This design was run with a modified .lib file in place of the original IHP SG13G2 PDK's. Gate delays, capacitances and power were changed (see the excerpt below), so these are not the results of the original IHP SG13G2. The PDK's .lef, .gds and wire RC files are unchanged.

[config.mk]
export PLATFORM = ihp-sg13g2
export DESIGN_NAME = uart_rx_led
export DESIGN_NICKNAME = d
export VERILOG_FILES = /design/src/rtl/uart_rx_led.sv
export SDC_FILE = /design/constraint.sdc
export NUM_CORES = 1
export LEC_CHECK = 0
export BUFFER_PORTS_ARGS = -buffer_cell sg13g2_buf_4
export CORE_MARGIN = 20
export CORE_UTILIZATION = 35
export DETAILED_ROUTE_END_ITERATION = 12
export LIB_FILES = /design/modified/sg13g2_stdcell_typ_1p20V_25C.lib
export PLACE_DENSITY = 0.59
export SLEW_MARGIN = 20
export SYNTH_ARGS = -nofsm -noshare
export SYNTH_HDL_FRONTEND = slang
export SYNTH_SLANG_ARGS = --single-unit
[constraint.sdc]
create_clock -name clk -period 2.7 [get_ports clk]
set_clock_uncertainty 0.15 [all_clocks]
set_input_delay 0.405 -clock clk [delete_from_list [all_inputs] [get_ports clk]]
set_output_delay 0.405 -clock clk [all_outputs]
set_load 0.02 [all_outputs]
[src/rtl/uart_rx_led.sv]
// rtl/uart_rx_led.sv - 8N1 UART receiver that shows the last received ASCII hex digit on four LEDs
//
// Purpose: samples an asynchronous serial line at mid-bit, assembles 8N1
// frames LSB first, reports good bytes and framing errors with one-cycle
// pulses, and decodes ASCII hex characters onto a 4-bit LED value.
//
// Ports:
//   clk        in   1  system clock, rising edge
//   reset      in   1  synchronous active-low reset
//   rx         in   1  asynchronous serial line, idle high
//   rx_data    out  8  last correctly framed byte
//   rx_valid   out  1  one-cycle pulse when rx_data is updated
//   frame_err  out  1  one-cycle pulse when the stop bit samples low
//   led        out  4  value of the last received ASCII hex character
//   led_state  out  4  copy of led
module uart_rx_led #(
  parameter int CLK_FREQ = 50_000_000,
  parameter int BAUD     = 115200
) (
  input  logic       clk,
  input  logic       reset,
  input  logic       rx,
  output logic [7:0] rx_data,
  output logic       rx_valid,
  output logic       frame_err,
  output logic [3:0] led,
  output logic [3:0] led_state
);

  localparam int CLKS_PER_BIT = CLK_FREQ / BAUD;
  localparam int CNT_W        = $clog2(CLKS_PER_BIT);
  localparam logic [CNT_W-1:0] CNT_HALF = CNT_W'(CLKS_PER_BIT / 2 - 1);
  localparam logic [CNT_W-1:0] CNT_FULL = CNT_W'(CLKS_PER_BIT - 1);

  typedef enum logic [2:0] {
    IDLE      = 3'd0,
    START     = 3'd1,
    DATA      = 3'd2,
    STOP      = 3'd3,
    WAIT_HIGH = 3'd4
  } state_t;

  state_t           r_state;
  logic             r_rx_meta;
  logic             r_rx_s;
  logic [CNT_W-1:0] r_cnt;
  logic [2:0]       r_bit_idx;
  logic [7:0]       r_shift;
  logic [7:0]       r_rx_data;
  logic             r_rx_valid;
  logic             r_frame_err;
  logic [3:0]       r_led;

  logic             w_hex_ok;
  logic [3:0]       w_hex_val;

  // The shift register is complete once in STOP, so decode it directly.
  // Letters have low nibble 1..6, which maps to 10..15 by adding 9.
  always_comb begin
    w_hex_ok  = 1'b0;
    w_hex_val = 4'h0;
    if (r_shift >= 8'h30 && r_shift <= 8'h39) begin
      w_hex_ok  = 1'b1;
      w_hex_val = r_shift[3:0];
    end else if ((r_shift >= 8'h41 && r_shift <= 8'h46) ||
                 (r_shift >= 8'h61 && r_shift <= 8'h66)) begin
      w_hex_ok  = 1'b1;
      w_hex_val = r_shift[3:0] + 4'd9;
    end
  end

  always_ff @(posedge clk) begin
    if (!reset) begin
      r_state     <= IDLE;
      r_rx_meta   <= 1'b1;
      r_rx_s      <= 1'b1;
      r_cnt       <= '0;
      r_bit_idx   <= 3'd0;
      r_shift     <= 8'h00;
      r_rx_data   <= 8'h00;
      r_rx_valid  <= 1'b0;
      r_frame_err <= 1'b0;
      r_led       <= 4'h0;
    end else begin
      r_rx_meta   <= rx;
      r_rx_s      <= r_rx_meta;
      r_rx_valid  <= 1'b0;
      r_frame_err <= 1'b0;

      case (r_state)
        IDLE: begin
          r_cnt     <= '0;
          r_bit_idx <= 3'd0;
          if (!r_rx_s) begin
            r_state <= START;
          end
        end

        // Re-check the line at mid start bit; a high line here was a glitch.
        START: begin
          if (r_cnt == CNT_HALF) begin
            r_cnt   <= '0;
            r_state <= r_rx_s ? IDLE : DATA;
          end else begin
            r_cnt <= r_cnt + 1'b1;
          end
        end

        DATA: begin
          if (r_cnt == CNT_FULL) begin
            r_cnt              <= '0;
            r_shift[r_bit_idx] <= r_rx_s;
            r_bit_idx          <= r_bit_idx + 3'd1;
            if (r_bit_idx == 3'd7) begin
              r_state <= STOP;
            end
          end else begin
            r_cnt <= r_cnt + 1'b1;
          end
        end

        // Leaving STOP right at the sample point lets a back-to-back start
        // bit be caught even though the stop bit has not finished.
        STOP: begin
          if (r_cnt == CNT_FULL) begin
            r_cnt <= '0;
            if (r_rx_s) begin
              r_rx_data  <= r_shift;
              r_rx_valid <= 1'b1;
              if (w_hex_ok) begin
                r_led <= w_hex_val;
              end
              r_state <= IDLE;
            end else begin
              r_frame_err <= 1'b1;
              r_state     <= WAIT_HIGH;
            end
          end else begin
            r_cnt <= r_cnt + 1'b1;
          end
        end

        // A break (line held low) must not look like a stream of 0x00 frames.
        WAIT_HIGH: begin
          r_cnt <= '0;
          if (r_rx_s) begin
            r_state <= IDLE;
          end
        end

        default: begin
          r_cnt   <= '0;
          r_state <= IDLE;
        end
      endcase
    end
  end

  assign rx_data   = r_rx_data;
  assign rx_valid  = r_rx_valid;
  assign frame_err = r_frame_err;
  assign led       = r_led;
  assign led_state = r_led;

endmodule
[ihp-sg13g2_excerpts/config.mk]
# Excerpt of ihp-sg13g2/config.mk
# The design's config.mk overrides what is set with ?=.
export DONT_USE_CELLS += \
sg13g2_lgcp_1 \
sg13g2_sighold \
sg13g2_slgcp_1 \
sg13g2_dfrbp_2
export IO_PLACER_V ?= Metal2
export IO_PLACER_H ?= Metal3
export MIN_ROUTING_LAYER    ?= Metal2
export MAX_ROUTING_LAYER    ?= Metal5
[ihp-sg13g2_excerpts/tech.lef]
# Excerpt of ihp-sg13g2/lef/sg13g2_tech.lef
LAYER Metal2
  TYPE ROUTING ;
  DIRECTION VERTICAL ;
  PITCH 0.48 ;
  WIDTH 0.20 ;
END Metal2
LAYER Metal3
  TYPE ROUTING ;
  DIRECTION HORIZONTAL ;
  PITCH 0.42 ;
  WIDTH 0.20 ;
END Metal3
LAYER Metal4
  TYPE ROUTING ;
  DIRECTION VERTICAL ;
  PITCH 0.48 ;
  WIDTH 0.20 ;
END Metal4
LAYER Metal5
  TYPE ROUTING ;
  DIRECTION HORIZONTAL ;
  PITCH 0.42 ;
  WIDTH 0.20 ;
END Metal5
# Excerpt of ihp-sg13g2/lef/sg13g2_stdcell.lef
SITE CoreSite
  CLASS CORE ;
  SIZE 0.48 BY 3.78 ;
END CoreSite
[ihp-sg13g2_excerpts/setRC.tcl]
# Excerpt of ihp-sg13g2/setRC.tcl
# kohm/um and pF/um, for estimates until the routed wires are extracted.
set_layer_rc -layer Metal2 -resistance 2.53519E-03 -capacitance 1.69121E-04
set_layer_rc -layer Metal3 -resistance 1.54329E-03 -capacitance 1.82832E-04
set_layer_rc -layer Metal4 -resistance 6.31424E-04 -capacitance 1.66454E-04
set_layer_rc -layer Metal5 -resistance 6.84051E-04 -capacitance 8.57431E-05
set_wire_rc -signal -resistance 2.07259E-03 -capacitance 1.73072E-04
set_wire_rc -clock -resistance 2.48603E-03 -capacitance 1.44812E-04
[ihp-sg13g2_excerpts/modified/cells.lib]
/* modified .lib: these are not the original PDK's values */
/* Excerpt of the modified library that the flow read. It holds, for a selection of cell families,
   the type with the most instances after synthesis of the first run. Some cells of the worst setup
   path after layout of the first run are included. Delay tables are given for some arcs of that
   path, cut to the rows and columns near its slews and loads. Where several tables fit an arc's
   edges, the slowest sets its delay; tables that set no delay on this path are left out. Further
   tables are examples, with their first few index points only. Other cells, attributes and tables
   are omitted. */
/* /design/modified/sg13g2_stdcell_typ_1p20V_25C.lib (modified) */
library (sg13g2_stdcell_typ_1p20V_25C) {
  delay_model : table_lookup;
  capacitive_load_unit (1,pf);
  leakage_power_unit : "1pW";
  time_unit : "1ns";
  voltage_unit : "1V";
  nom_voltage : 1.2;
  power_lut_template (POWER_7x7ds1) {
    variable_1 : input_transition_time;
    variable_2 : total_output_net_capacitance;
  }
  lu_table_template (TIMING_DELAY_7x7ds1) {
    variable_1 : input_net_transition;
    variable_2 : total_output_net_capacitance;
  }
  power_lut_template (passive_POWER_7x1ds1) {
    variable_1 : input_transition_time;
  }
  cell (sg13g2_a21oi_1) {
    area : 9.072;
    cell_leakage_power : 72.1205;
    pin (Y) {
      direction : "output";
      function : "!((A1*A2)+B1)";
      max_capacitance : 0.3;
      timing () {
        related_pin : "A1";
        timing_sense : negative_unate;
        timing_type : combinational;
        cell_rise (TIMING_DELAY_7x7ds1) {
          index_1 ("0.0186, 0.0966, 0.174");
          index_2 ("0.001, 0.0234, 0.039");
          values ( \
            "0.0469102, 0.178703, 0.268736", \
            "0.0726478, 0.211162, 0.301619", \
            "0.0867366, 0.238452, 0.33006" \
          );
        }
      }
    }
    pin (A1) {
      direction : "input";
      capacitance : 0.00250155;
    }
    pin (A2) {
      direction : "input";
      capacitance : 0.00253108;
    }
    pin (B1) {
      direction : "input";
      capacitance : 0.00238898;
    }
  }
  cell (sg13g2_and2_1) {
    area : 9.072;
    cell_leakage_power : 59.1723;
    pin (X) {
      direction : "output";
      function : "(A*B)";
      max_capacitance : 0.3;
      timing () {
        related_pin : "A";
        timing_sense : positive_unate;
        timing_type : combinational;
        cell_rise (TIMING_DELAY_7x7ds1) {
          index_1 ("0.0186, 0.0966, 0.174");
          index_2 ("0.001, 0.0234");
          values ( \
            "0.078894, 0.160748", \
            "0.1172, 0.200212", \
            "0.142337, 0.226332" \
          );
        }
      }
      internal_power () {
        related_pin : "B";
        rise_power (POWER_7x7ds1) {
          index_1 ("0.0186, 0.0966, 0.174");
          index_2 ("0.001, 0.0234, 0.039");
          values ( \
            "0.00770789, 0.00810488, 0.0081072", \
            "0.00746471, 0.00782009, 0.00791511", \
            "0.00742041, 0.00771665, 0.00775094" \
          );
        }
      }
    }
    pin (A) {
      direction : "input";
      capacitance : 0.00239001;
    }
    pin (B) {
      direction : "input";
      capacitance : 0.00238395;
    }
  }
  cell (sg13g2_buf_1) {
    area : 7.2576;
    cell_leakage_power : 68.3965;
    pin (X) {
      direction : "output";
      function : "A";
      max_capacitance : 0.3;
      timing () {
        related_pin : "A";
        timing_sense : positive_unate;
        timing_type : combinational;
        cell_fall (TIMING_DELAY_7x7ds1) {
          index_1 ("0.0186, 0.0966, 0.174");
          index_2 ("0.001, 0.0234, 0.039");
          values ( \
            "0.0442666, 0.0906284, 0.11993", \
            "0.0718043, 0.119394, 0.148751", \
            "0.0885536, 0.13731, 0.166758" \
          );
        }
      }
    }
    pin (A) {
      direction : "input";
      capacitance : 0.00176544;
    }
  }
  cell (sg13g2_dfrbpq_1) {
    area : 48.9888;
    cell_leakage_power : 306.31;
    pin (Q) {
      direction : "output";
      function : "IQ";
      max_capacitance : 0.3;
      timing () {
        related_pin : "CLK";
        timing_sense : non_unate;
        timing_type : rising_edge;
        cell_rise (TIMING_DELAY_7x7ds1) {
          index_1 ("0.0186, 0.0966, 0.174");
          index_2 ("0.0234, 0.039, 0.0648");
          values ( \
            "0.332334, 0.397308, 0.505113", \
            "0.389553, 0.454701, 0.561969", \
            "0.427875, 0.493007, 0.600258" \
          );
        }
      }
    }
    pin (CLK) {
      direction : "input";
      capacitance : 0.00210496;
      internal_power () {
        rise_power (passive_POWER_7x1ds1) {
          index_1 ("0.0186, 0.0966");
          values ( \
            "0.0181168, 0.0174832" \
          );
        }
      }
    }
    pin (D) {
      direction : "input";
      capacitance : 0.00107891;
    }
    pin (RESET_B) {
      direction : "input";
      capacitance : 0.00386586;
    }
    ff (IQ,IQN) {
      clear : "RESET_B'";
      clocked_on : "CLK";
      next_state : "D";
    }
  }
  cell (sg13g2_inv_1) {
    area : 5.4432;
    cell_leakage_power : 47.2524;
    pin (Y) {
      direction : "output";
      function : "!(A)";
      max_capacitance : 0.3;
      timing () {
        related_pin : "A";
        timing_sense : negative_unate;
        timing_type : combinational;
        cell_rise (TIMING_DELAY_7x7ds1) {
          index_1 ("0.0186, 0.0966");
          index_2 ("0.001, 0.0234");
          values ( \
            "0.0296132, 0.122252", \
            "0.0573601, 0.183426" \
          );
        }
      }
    }
    pin (A) {
      direction : "input";
      capacitance : 0.00272408;
    }
  }
  cell (sg13g2_mux2_1) {
    area : 18.144;
    cell_leakage_power : 96.0722;
    pin (X) {
      direction : "output";
      function : "(!S*A0)+(S*A1)";
      max_capacitance : 0.3;
      timing () {
        related_pin : "S";
        timing_sense : negative_unate;
        timing_type : combinational;
        when : "(A0 * !A1)";
        cell_rise (TIMING_DELAY_7x7ds1) {
          index_1 ("0.0186, 0.0966");
          index_2 ("0.001, 0.0234");
          values ( \
            "0.162942, 0.260574", \
            "0.209897, 0.307675" \
          );
        }
      }
      internal_power () {
        related_pin : "S";
        rise_power (POWER_7x7ds1) {
          index_1 ("0.0186, 0.0966");
          index_2 ("0.001, 0.0234, 0.039");
          values ( \
            "0.015612, 0.0162667, 0.016314", \
            "0.0154549, 0.0160764, 0.0161768" \
          );
        }
      }
    }
    pin (A0) {
      direction : "input";
      capacitance : 0.00241908;
    }
    pin (A1) {
      direction : "input";
      capacitance : 0.00250961;
    }
    pin (S) {
      direction : "input";
      capacitance : 0.00439377;
    }
  }
  cell (sg13g2_nand4_1) {
    area : 10.8864;
    cell_leakage_power : 39.3759;
    pin (Y) {
      direction : "output";
      function : "!(A*B*C*D)";
      max_capacitance : 0.3;
      timing () {
        related_pin : "C";
        timing_sense : negative_unate;
        timing_type : combinational;
        cell_fall (TIMING_DELAY_7x7ds1) {
          index_1 ("0.174, 0.3294");
          index_2 ("0.001, 0.0234");
          values ( \
            "0.13995, 0.357014", \
            "0.17013, 0.41039" \
          );
        }
      }
    }
    pin (A) {
      direction : "input";
      capacitance : 0.00229682;
    }
    pin (B) {
      direction : "input";
      capacitance : 0.00240827;
    }
    pin (C) {
      direction : "input";
      capacitance : 0.00242326;
    }
    pin (D) {
      direction : "input";
      capacitance : 0.00239947;
    }
  }
  cell (sg13g2_nor2_1) {
    area : 7.2576;
    cell_leakage_power : 47.2664;
    pin (Y) {
      direction : "output";
      function : "!(A+B)";
      max_capacitance : 0.3;
    }
    pin (A) {
      direction : "input";
      capacitance : 0.00279743;
    }
    pin (B) {
      direction : "input";
      capacitance : 0.00268554;
    }
  }
  cell (sg13g2_nor4_2) {
    area : 21.7728;
    pin (Y) {
      direction : "output";
      function : "!(A+B+C+D)";
      max_capacitance : 0.6;
      timing () {
        related_pin : "D";
        timing_sense : negative_unate;
        timing_type : combinational;
        cell_rise (TIMING_DELAY_7x7ds1) {
          index_1 ("0.0966, 0.174, 0.3294");
          index_2 ("0.001, 0.0468");
          values ( \
            "0.0692298, 0.292425", \
            "0.083528, 0.314269", \
            "0.103527, 0.360312" \
          );
        }
      }
    }
    pin (A) {
      direction : "input";
      capacitance : 0.00529817;
    }
    pin (B) {
      direction : "input";
      capacitance : 0.00525979;
    }
    pin (C) {
      direction : "input";
      capacitance : 0.0052183;
    }
    pin (D) {
      direction : "input";
      capacitance : 0.00509125;
    }
  }
  cell (sg13g2_o21ai_1) {
    area : 9.072;
    cell_leakage_power : 62.0536;
    pin (Y) {
      direction : "output";
      function : "!((A1+A2)*B1)";
      max_capacitance : 0.3;
      timing () {
        related_pin : "A1";
        timing_sense : negative_unate;
        timing_type : combinational;
        cell_rise (TIMING_DELAY_7x7ds1) {
          index_1 ("0.0186, 0.0966");
          index_2 ("0.001, 0.0234, 0.039");
          values ( \
            "0.070852, 0.237045, 0.350843", \
            "0.101069, 0.271394, 0.385492" \
          );
        }
      }
    }
    pin (A1) {
      direction : "input";
      capacitance : 0.00276467;
    }
    pin (A2) {
      direction : "input";
      capacitance : 0.00273929;
    }
    pin (B1) {
      direction : "input";
      capacitance : 0.0026319;
    }
  }
  cell (sg13g2_or2_1) {
    area : 9.072;
    cell_leakage_power : 59.7454;
    pin (X) {
      direction : "output";
      function : "(A+B)";
      max_capacitance : 0.3;
      timing () {
        related_pin : "A";
        timing_sense : positive_unate;
        timing_type : combinational;
        cell_fall (TIMING_DELAY_7x7ds1) {
          index_1 ("0.0186, 0.0966");
          index_2 ("0.001, 0.0234");
          values ( \
            "0.0806736, 0.136917", \
            "0.106217, 0.163175" \
          );
        }
      }
    }
    pin (A) {
      direction : "input";
      capacitance : 0.00192563;
    }
    pin (B) {
      direction : "input";
      capacitance : 0.00179175;
    }
  }
  cell (sg13g2_tiehi) {
    area : 7.2576;
    cell_leakage_power : 29.033;
    pin (L_HI) {
      direction : "output";
      function : "1";
    }
  }
  cell (sg13g2_xnor2_1) {
    area : 14.5152;
    cell_leakage_power : 74.0115;
    pin (Y) {
      direction : "output";
      function : "!(A^B)";
      max_capacitance : 0.3;
      timing () {
        related_pin : "A";
        timing_sense : non_unate;
        timing_type : combinational;
        cell_rise (TIMING_DELAY_7x7ds1) {
          index_1 ("0.0186, 0.0966");
          index_2 ("0.001, 0.0234, 0.039");
          values ( \
            "0.0429729, 0.147268, 0.218314", \
            "0.0647309, 0.172681, 0.244014" \
          );
        }
      }
    }
    pin (A) {
      direction : "input";
      capacitance : 0.00477852;
    }
    pin (B) {
      direction : "input";
      capacitance : 0.00432506;
    }
  }
}
(results with the modified .lib)
* The excerpt's cells in the synthesized netlist of the first run
Cells by type:
- dfrbpq_1 | number 39, total area 1910.6 µm²
- and2_1 | number 21, total area 190.5 µm²
- nor2_1 | number 21, total area 152.4 µm²
- mux2_1 | number 19, total area 344.7 µm²
- buf_1 | number 13, total area 94.3 µm²
- nand4_1 | number 11, total area 119.8 µm²
- a21oi_1 | number 9, total area 81.6 µm²
- inv_1 | number 9, total area 49.0 µm²
- o21ai_1 | number 8, total area 72.6 µm²
- xnor2_1 | number 5, total area 72.6 µm²
- or2_1 | number 4, total area 36.3 µm²
- nor4_2 | number 1, total area 21.8 µm²
- tiehi | number 1, total area 7.3 µm²
- other types (14) | number 56, total area 573.2 µm²
- all cells | number 217, total area 3726.6 µm²

* Worst setup path after layout of the first run, arc by arc
Loads are pin plus wire capacitance. Wire resistance can move a delay away from a plain table lookup.
Start of the path: path type reg-to-reg, clock arrival at the launching flip-flop 0.1713 ns
Arcs:
- dfrbpq_1 | timing arc CLK->Q, edge in and out rise->rise, wire delay to the input 0.0000 ns, input transition 0.0287 ns, load capacitance 0.0271 pF, cell delay 0.3551 ns
- nand3b_1 | timing arc C->Y, edge in and out rise->fall, wire delay to the input 0.0004 ns, input transition 0.1737 ns, load capacitance 0.0103 pF, cell delay 0.1879 ns
- nor4_2 | timing arc D->Y, edge in and out fall->rise, wire delay to the input 0.0001 ns, input transition 0.1333 ns, load capacitance 0.0263 pF, cell delay 0.2012 ns
- nand4_1 | timing arc C->Y, edge in and out rise->fall, wire delay to the input 0.0007 ns, input transition 0.2202 ns, load capacitance 0.0051 pF, cell delay 0.1898 ns
- buf_1 | timing arc A->X, edge in and out fall->fall, wire delay to the input 0.0000 ns, input transition 0.1229 ns, load capacitance 0.0350 pF, cell delay 0.1469 ns
- buf_1 | timing arc A->X, edge in and out fall->fall, wire delay to the input 0.0006 ns, input transition 0.0959 ns, load capacitance 0.0312 pF, cell delay 0.1335 ns
- or2_1 | timing arc A->X, edge in and out fall->fall, wire delay to the input 0.0005 ns, input transition 0.0861 ns, load capacitance 0.0147 pF, cell delay 0.1375 ns
- mux2_1 | timing arc S->X, edge in and out fall->rise, wire delay to the input 0.0000 ns, input transition 0.0545 ns, load capacitance 0.0014 pF, cell delay 0.1864 ns
At the end point: arrival 1.7118 ns, required time 2.5457 ns, slack 0.8338 ns

(results with the modified .lib)
==> results.md, run 1 <==
* Clock root buffer: buf_4
* RSZ-0062 raised after global routing: false
* Num CTS Buffers at 9
* Pin count of the biggest net entering global routing at 9
* Placed cells at between 200 and 300
* Routed Antenna Nets at 0
* WHS at between 0.2 and 0.25 ns
* Final Setup Violations at 0
* CTS Hold Bufs at 0
* Final Routed Wirelength at 5570 um
* Metal2 Use GR at 0.0994
* Gpl congestion at 0.468
* Fin nets at between 200 and 300
* PostCTS Resize Cnt at 0
* Least-Margin Pin Slew at 0.264 ns
* Ranking of synthesized cells by area: dfrbpq_1, mux2_1, and2_1
* GR Util Metal3 at 0.0692
* Rows at 26
* Synthesized cell area at 3730 um^2
* WL Metal2 at 2850 um
* Outcome: completed
* GRT Total Usage at 0.0413
* # DRC at 0
* Synth Area per Inst at approximately 17 um^2
* Cell taking the most area after synthesis: dfrbpq_1
* Hpwl dp at roughly 4400 um
* Global Route Metal4 Usage at 0
* Final Max Tran Viols at 0
* Worst setup margin at 0.834 ns
* Area grow syn2layout at 17.9%
* Worst setup EP type: flop
* Worst path cell trace: nand3b_1, nor4_2, nand4_1, buf_1, buf_1, or2_1, mux2_1
* Min cycle time layout at 1.87 ns
* Die ar. at 20,500 um^2
* Cell mode on critical path: buf_1
* Post-synthesis cell count at 217
* Maximum root-to-sink buffer count at 2
* CTS tree: built
* DR pass1 iterations at 4
* Ant. Diodes at 0
* Max-slew headroom at 0.895
* Yosys top cell area share at 0.513
* Ratio of cells with drive above 1 in the final layout at 0.110
* Cell area after layout at 4390 um^2
* Clock slew at reported path FFs at 0.03 ns
* First-pass GRT wire length at slightly above 9000 um
* Ys Warns at 1
* Metal3 routed WL at 2680 um
* Core Footprint at 10,100 um^2
* Leakage at about 190 nW
* IO Pins at 21
* DR WL/cell at 19.8 um
* Fin. Hold Viols at 0
* # Post-CTS Setup Buffers at 0
* Post-Layout Cell Count at 281
* Worst Path Max Fanout at 8
* Total gr overflow at 0
* Cell class contributing the biggest share of worst-path delay: simple AND/OR/NAND/NOR gates
* Metal4 WL at 37 um
* Die Height at 143 um
* Total number of vias at roughly 1,500
* Post-synth top cells: dfrbpq_1, and2_1, nor2_1
* Die X at 143 um
* Gr busiest metal: Metal2
* Crit path buf inv count at 2
* Startpoint Class: flop
* Max incr delay on CP at 0.36 ns
* WP data arrival at 1.71 ns
* Maxcap violations at 0
* CTS Sinks at 39
* Worst hold path type: reg2reg
* Slowest CP cell: dfrbpq_1
* Port Buffers at 20
* Vias in the first global route at roughly 1,500
* Clock latency on the worst-skew pair at 0.18 ns
* Primary FF master, synth: dfrbpq_1
* Setup TNS at 0 ns
* Util after Layout at 0.435
* Yosys reg bits at 39
* Initial antenna violation count at 0
* Maximum VDD drop at roughly 0.0037 V
* Seq/Total Area, Yosys at 0.513
* Initial Utilization at 0.369
* Placed inst area at 4250 um^2
* Period utilization at 0.691
* Placement Setup Slack at roughly 0.85 ns
* Data required, critical path at 2.55 ns
* PwrDens at 352 nW/um^2
* Starting DRT DRC Count at 56
* Max-fanout violation count at 0
* Crit path kind: reg2reg
* Top-count cell post-synth: dfrbpq_1
* Post-synth cell types at 27
* Tap Cells at 0
* Fmax at 536 MHz
* CTS HTree Levels at 3
* Pwr Total at 1.54 mW
* Avg Vias per Cell at 5.33
==> flip-flops by register name, indices dropped and copies added (netlist names) <==
| name | cells |
|---|---|
| rx_data | 8 |
| r_cnt | 9 |
| r_bit_idx | 3 |
| led | 4 |
| r_rx_meta | 1 |
| r_state | 3 |
| r_rx_s | 1 |
| frame_err | 1 |
| rx_valid | 1 |
| r_shift | 8 |
==> report_power, final <==
part / total, mW / internal, mW / switching (mW)
clock: 0.239 / 0.133 / 0.106
sequential: 1.28 / 1.28 / 0.00137
combinational: 0.0212 / 0.00692 / 0.0142
==> metal layers <==
metal	part of all wire	vias up
Metal3	0.48	9
Metal4	0.0066	0
Metal1	-	855
Metal5	0	-
Metal2	0.51	633
==> placed cells by master, fill, tap and decap left out, types with 2 or more instances in the layout <==
cell type  synthesis  layout
a22oi_1            4       4
inv_1              9       9
buf_1             13      12
nor4_1             3       3
o21ai_1            8       8
and3_1             3       3
nand2_1           11      11
xor2_1             5       5
and4_1             2       2
nor3_1             5       5
xnor2_1            5       5
nand2b_1           5       5
nor2b_1            6       6
a21oi_1            9       9
or2_1              4       4
nand3_1            4       4
nand3b_1           4       4
nor2_1            21      21
and2_1            21      21
dfrbpq_1          39      39
nand4_1           11      11
buf_4              1      29
tiehi              1      39
mux2_1            19      19
==> final timing paths <==
path | start | endpoint | slack (ns) | cells past startpoint
worst max-delay path | r_cnt[0] | led[1] | 0.83 | 7
worst min-delay path | r_rx_meta | r_rx_s | 0.23 | 1
worst max register to register | r_cnt[0] | led[1] | 0.83 | 7
worst min register to register | r_rx_meta | r_rx_s | 0.23 | 1
==> cell type report <==
| type | count | area (um^2) |
|---|---|---|
| Fill cell | 631 | 5700 |
| Sequential cell | 39 | 1910 |
| Multi-Input combinational cell | 152 | 1630 |
| Timing Repair Buffer | 32 | 377 |
| Tie cell | 39 | 283 |
| Clock buffer | 10 | 140 |
| Inverter | 9 | 49.0 |
==> logic make-up after synthesis <==
logic type	count (synthesis)	synth area share
buffers and inverters	25	0.0472
DFF	39	0.513
and+or+nand+nor	102	0.254
AOI/OAI and AO/OA	21	0.0530
muxes	19	0.0925
other	1	0.00195
xor gates and xnor gates	10	0.0389
(Power assumes the default switching activity.)
==> run 2: changes to the inputs <==
--- a/config.mk
+++ b/config.mk
@@ -10,7 +10,7 @@
 export CORE_UTILIZATION = 35
 export DETAILED_ROUTE_END_ITERATION = 12
 export LIB_FILES = /design/modified/sg13g2_stdcell_typ_1p20V_25C.lib
-export PLACE_DENSITY = 0.59
+export PLACE_DENSITY = 0.61
 export SLEW_MARGIN = 20
 export SYNTH_ARGS = -nofsm -noshare
 export SYNTH_HDL_FRONTEND = slang
==> constraint.sdc (replaced) <==
create_clock -name clk -period 1.5 [get_ports clk]
set_clock_uncertainty 0.15 [all_clocks]
set_input_delay 0.225 -clock clk [delete_from_list [all_inputs] [get_ports clk]]
set_output_delay 0.225 -clock clk [all_outputs]
set_load 0.02 [all_outputs]
(results with the modified .lib)
==> run 2 against run 1 <==
Net effect: the run now ends with setup timing unresolved; sequential share of layout area decreased by 3.6 points; via count increased by 12%; critical path depth increased by 7; count of clock-buffer cells in the layout increased by 6; flip-flop and latch count unchanged; first-iteration DRC count decreased by 16%; die area unchanged; design area increased by 9.4%; sequential power increased by 80%; total power increased by 84%; maximum frequency increased by 23%; combinational power increased by 91%; critical path type unchanged; critical endpoint is now r_state[0].
==> results.md, run 2 (synthesis results as in run 1) <==
* Die ar. at 20,500 um^2 (unchanged)
* Ratio of cells with drive above 1 in the final layout at 0.138 (+0.0273)
* First-pass GRT wire length at 9860 um (+6.4%)
* Reg2reg path depth at 14 (+7)
* Crit Reg-Reg Endpoint: r_state[0]
* CTS Hold Bufs at 0 (unchanged)
* Area grow syn2layout at 29.0%
* Max-slew headroom at 0.908 (+0.0134)
* DR pass1 iterations at 3 (-1)
* Vias in the first global route at 1,732 (+12%)
* Most common cell after layout, fill and taps aside: buf_1
* Starting DRT DRC Count at 47 (-16%)
* Leakage at 176 nW (-6.5%)
* Top reg by flops: r_cnt
* Rows at 26 (unchanged)
* Post-Layout Cell Count at 327 (+16%)
* Num CTS Buffers at 9 (unchanged)
* Maximum VDD drop at 0.00499 V (+37%)
* Die Height at 143 um (unchanged)
* Placed cells at 298 (+10%)
* Fmax at 661 MHz (+23%)
* Least-Margin Pin Slew at 0.230 ns (-0.0336 ns)
* Routed Antenna Nets at 0 (unchanged)
* Startpoint Class: flop
* Min cycle time layout at 1.51 ns (-0.352 ns)
* Total number of vias at 1,670 (+12%)
* DR WL/cell at 18.7 um (-5.4%)
* Maxcap violations at 0 (unchanged)
* Final Max Tran Viols at 0 (unchanged)
* Avg Vias per Cell at 5.11 (-4.1%)
* GRT Total Usage at 0.0439 (+0.00261)
* Critical path origin: r_cnt[6]
* CTS HTree Levels at 3 (unchanged)
* WP data arrival at 1.36 ns (-0.35 ns)
* Data required, critical path at 1.34 ns (-1.21 ns)
* CTS Sinks at 39 (unchanged)
* Util after Layout at 0.476 (+0.0410)
* Final Routed Wirelength at 6130 um (+10%)
* Max-fanout violation count at 0 (unchanged)
* Hpwl dp at 4660 um (+6.6%)
* Failing checks: setup timing
* Worst setup margin at -0.0140 ns (-0.848 ns)
* Tap Cells at 0 (unchanged)
* Area of the multi-input gates at 1650 um^2 (+1.0%)
* PwrDens at 593 nW/um^2 (+69%)
* Reg area at 1920 um^2 (+0.29%)
* Fin nets at 325 (+14%)
* Initial antenna violation count at 0 (unchanged)
* Maximum root-to-sink buffer count at 2 (unchanged)
* Outcome: finished with violations
* Crit path kind: reg2reg
* Pin count of the biggest net entering global routing at 9 (unchanged)
* Pwr Total at 2.85 mW (+84%)
* Gpl congestion at 0.460 (-1.6%)
* Total gr overflow at 0 (unchanged)
* Crit path capture: r_state[0]
* Ant. Diodes at 0 (unchanged)
* Initial Utilization at 0.369 (unchanged)
* Port Buffers at 20 (unchanged)
* Worst setup EP type: flop
* Final Setup Violations at 2 (+2)
* Worst hold path type: in2reg
* CTS tree: built
* Fillcell total at 632 (+0.16%)
* Most frequent cells in the layout: buf_1, tiehi, dfrbpq_1
* # DRC at 0 (unchanged)
* IO Pins at 21 (unchanged)
* Clock latency on the worst-skew pair at 0.18 ns (about the same)
* Clock slew at reported path FFs at 0.03 ns (about the same)
* Clock root buffer: buf_4
* Period utilization at 1.01 (+0.318)
* Die X at 143 um (unchanged)
* RSZ-0062 raised after global routing: true
* Reg-to-Reg Start: r_cnt[6]
* Core Footprint at 10,100 um^2 (unchanged)
* Reg2Reg Setup Slack at -0.01 ns (-0.85 ns)
* Worst Path Max Fanout at 2 (-6)
* Fin. Hold Viols at 0 (unchanged)
* Max reg flops at 9 (unchanged)
==> run 2: worst min-delay path by stage <==
stage,start,endpoint,slack (ns),cells past startpoint
floorplan,rx,r_rx_meta,0.20,1
global placement,r_rx_meta,r_rx_s,0.22,1
detailed placement,r_rx_meta,r_rx_s,0.23,1
CTS,rx,r_rx_meta,0.06,2
global route,rx,r_rx_meta,0.05,2
finish,rx,r_rx_meta,0.07,2
==> run 2: power by group <==
part	switching, mW	internal [mW]
sequential	0.00140	2.31
clock	0.212	0.286
combinational	0.0273	0.0131
==> run 2: stage by stage <==
step | worst slack (ns) | hold WS (ns) | cell area [um^2] | TNS [ns]
global placement | -0.0333 | 0.222 | 4460 | -0.133
global route | -0.0967 | 0.0489 | 4810 | -1.12
CTS | -0.00627 | 0.0629 | 4720 | -0.0122
finish | -0.0140 | 0.0702 | 4810 | -0.0231
floorplan | 0.000871 | 0.199 | 4010 | 0
detailed placement | -0.0604 | 0.225 | 4460 | -0.406
==> run 2: routing by layer <==
layer   routed length (um)  part of all wire  vias up  GRT usage
Metal1                   -                 -      940          -
Metal2                3110              0.51      713      0.100
Metal3                2920              0.48       17     0.0777
Metal4                  97             0.016        0          0
Metal5                   0                 0        -          0
==> run 2: layout make-up <==
cell class | instances | share of cell area
multi-input combinational | 152 | 0.343
sequential | 39 | 0.399
timing repair buffer | 72 | 0.151
tie | 39 | 0.0589
inverter | 9 | 0.0102
clock buffer | 16 | 0.0381
==> run 2: repair_timing <==
| item | 4_1_cts | 5_1_grt |
|---|---|---|
| pin swaps | 2 | 4 |
| gates resized for setup | 2 | 13 |
| setup buffers | 10 | 3 |
| endpoints found under the setup margin | 15 | 22 |
==> run 2: worst max-delay path: stages (launching register included) <==
cell      delay (ns)
dfrbpq_1        0.26
nand2b_1        0.13
buf_1           0.08
buf_1           0.05
buf_1           0.05
buf_2           0.05
buf_1           0.05
buf_1           0.06
buf_1           0.06
buf_1           0.05
buf_1           0.06
nor3_2          0.06
a21oi_2         0.04
o21ai_1         0.11
a21oi_1         0.08
==> run 3: changes to the inputs <==
--- a/config.mk
+++ b/config.mk
@@ -5,12 +5,14 @@
 export SDC_FILE = /design/constraint.sdc
 export NUM_CORES = 1
 export LEC_CHECK = 0
+export ABC_AREA = 0
 export BUFFER_PORTS_ARGS = -buffer_cell sg13g2_buf_4
 export CORE_MARGIN = 20
 export CORE_UTILIZATION = 35
 export DETAILED_ROUTE_END_ITERATION = 12
 export LIB_FILES = /design/modified/sg13g2_stdcell_typ_1p20V_25C.lib
 export PLACE_DENSITY = 0.61
+export RECOVER_POWER = 25
 export SLEW_MARGIN = 20
 export SYNTH_ARGS = -nofsm -noshare
 export SYNTH_HDL_FRONTEND = slang
(results with the modified .lib)
==> run 3 against run 2 <==
Net effect: the flow still finishes with violations (setup timing); global-route usage stayed put; sequential share of layout area rose by 0.49 points; first-iteration DRC count rose by 11%; critical path depth unchanged; via count about the same; combinational power down 2%; hold slack is essentially flat; sequential power hardly changed; worst setup slack better by 0.0011 ns; count of clock-buffer cells in the layout is the same; routed wire length barely moved; design area is 1.2% lower.
==> results.md, run 3 (synthesis results as in run 1) <==
* Outcome: finished with violations
* Failing checks: setup timing
* Clock latency on the worst-skew pair at 0.18 ns (about the same)
* Area of the multi-input gates at 1650 um^2 (unchanged)
* Worst setup EP type: flop
* GRT Total Usage at 0.0439 (unchanged)
* Initial antenna violation count at 0 (unchanged)
* Crit Reg-Reg Endpoint: r_state[0]
* Die X at 143 um (unchanged)
* Worst hold path type: in2reg
* Die Height at 143 um (unchanged)
* Tap Cells at 0 (unchanged)
* First-pass GRT wire length at 9860 um (unchanged)
* Clock root buffer: buf_4
* CTS Sinks at 39 (unchanged)
* Reg2Reg Setup Slack at -0.01 ns (about the same)
* WP data arrival at 1.36 ns (about the same)
* IO Pins at 21 (unchanged)
* Core Footprint at 10,100 um^2 (unchanged)
* Final Setup Violations at 2 (unchanged)
* Top reg by flops: r_cnt
* PwrDens at 600 nW/um^2 (+1.2%)
* Maximum root-to-sink buffer count at 2 (unchanged)
* Worst setup margin at -0.0129 ns (+0.00108 ns)
* Hold wc startpoint: rx
* Startpoint Class: flop
* Min-Delay Path Depth at 2 (unchanged)
* Fmax at 661 MHz (about the same)
* Reg area at 1920 um^2 (unchanged)
* Hpwl dp at 4660 um (unchanged)
* Reg-to-Reg Start: r_cnt[6]
* Fillcell total at 637 (+0.79%)
* Initial Utilization at 0.369 (unchanged)
* Leakage at 177 nW (+0.27%)
* Min cycle time layout at 1.51 ns (-0.00108 ns)
* Max reg flops at 9 (unchanged)
* Area grow syn2layout at 27.4%
* Gpl congestion at 0.460 (unchanged)
* Total gr overflow at 0 (unchanged)
* Placement Setup Slack at -0.0604 ns (unchanged)
* DR WL/cell at 18.7 um (about the same)
* Most frequent cells in the layout: buf_1, tiehi, dfrbpq_1
* Vias in the first global route at 1,732 (unchanged)
* Fin. Hold Viols at 0 (unchanged)
* Maxcap violations at 0 (unchanged)
* RSZ-0062 raised after global routing: true
* Max-slew headroom at 0.908 (unchanged)
* Setup TNS at -0.0202 ns (+0.00295 ns)
* Reg2reg path depth at 14 (unchanged)
* Port Buffers at 20 (unchanged)
* Ant. Diodes at 0 (unchanged)
* Max-fanout violation count at 0 (unchanged)
* Total number of vias at 1,671 (+0.060%)
* Final Routed Wirelength at 6120 um (about the same)
* # DRC at 0 (unchanged)
* Routed Antenna Nets at 0 (unchanged)
* Util after Layout at 0.470 (-0.00575)
* DR pass1 iterations at 3 (unchanged)
* Fin nets at 325 (unchanged)
* Most common cell after layout, fill and taps aside: buf_1
* Hold path endpoint: r_rx_meta
* Maximum VDD drop at 0.00499 V (about the same)
* Period utilization at 1.01 (about the same)
* Crit path kind: reg2reg
* Data required, critical path at 1.34 ns (about the same)
* Final Max Tran Viols at 0 (unchanged)
* Ratio of cells with drive above 1 in the final layout at 0.113 (-0.0245)
* Rows at 26 (unchanged)
* Pin count of the biggest net entering global routing at 9 (unchanged)
* Starting DRT DRC Count at 52 (+11%)
* Num CTS Buffers at 9 (unchanged)
* Clock slew at reported path FFs at 0.03 ns (about the same)
* Pwr Total at 2.85 mW (about the same)
* CTS HTree Levels at 3 (unchanged)
* Least-Margin Pin Slew at 0.230 ns (unchanged)
* CTS tree: built
* Worst Path Max Fanout at 2 (unchanged)
* Avg Vias per Cell at 5.11 (about the same)
* Die ar. at 20,500 um^2 (unchanged)
==> run 3: worst max-delay path, cell delays in order (launching register included) <==
cell,delay [ns]
dfrbpq_1,0.26
nand2b_1,0.13
buf_1,0.08
buf_1,0.05
buf_1,0.05
buf_2,0.05
buf_1,0.05
buf_1,0.05
buf_1,0.06
buf_1,0.05
buf_1,0.06
nor3_2,0.06
a21oi_2,0.04
o21ai_1,0.11
a21oi_1,0.08
==> run 3: worst max path at each step <==
stage             start          to  slack (ns)  cells past startpoint
2_1_floorplan  r_cnt[0]      led[0]      0.0009                      7
3_3_place_gp   r_cnt[5]  rx_data[4]       -0.03                      6
3_5_place_dp   r_cnt[5]  rx_data[4]       -0.06                      6
4_1_cts        r_cnt[8]  r_shift[1]      -0.006                      7
5_1_grt        r_cnt[8]  r_state[0]        -0.1                     14
6_report       r_cnt[6]  r_state[0]       -0.01                     14
==> run 3: report_power, final <==
part           internal [mW]  total [mW]  switching [mW]
Combinational         0.0121      0.0395          0.0273
Sequential              2.31        2.31         0.00138
Clock                  0.286       0.498           0.212
==> run 3: repair_timing <==
item,in CTS,in global routing
endpoints found under the hold margin,0,0
setup endpoints to repair,15,22
pin swaps,2,4
setup buffers,10,3
resized for setup,2,13
hold buffers,0,0
==> run 3: per-stage QoR <==
stage / hold slack, ns / cell area (um^2) / instances
after floorplan: 0.199 / 4010 / 255
after global placement: 0.222 / 4460 / 298
after detailed placement: 0.225 / 4460 / 298
after CTS: 0.0629 / 4720 / 324
after global routing: 0.0489 / 4750 / 327
final: 0.0702 / 4750 / 327
==> run 3: cell type report <==
class                   count  area share
inverters                   9      0.0103
tie cells                  39      0.0596
repair buffers             72       0.141
clock buffers              16      0.0386
multi-input cells         152       0.347
flip-flops and latches     39       0.404
==> run 3: per-layer routing <==
| layer | GRT usage | vias to the layer above | share of wire | wire [um] |
|---|---|---|---|---|
| Metal3 | 0.0777 | 17 | 0.48 | 2920 |
| Metal4 | 0 | 0 | 0.015 | 91 |
| Metal1 | - | 941 | - | - |
| Metal2 | 0.100 | 713 | 0.51 | 3110 |
| Metal5 | 0 | - | 0 | 0 |
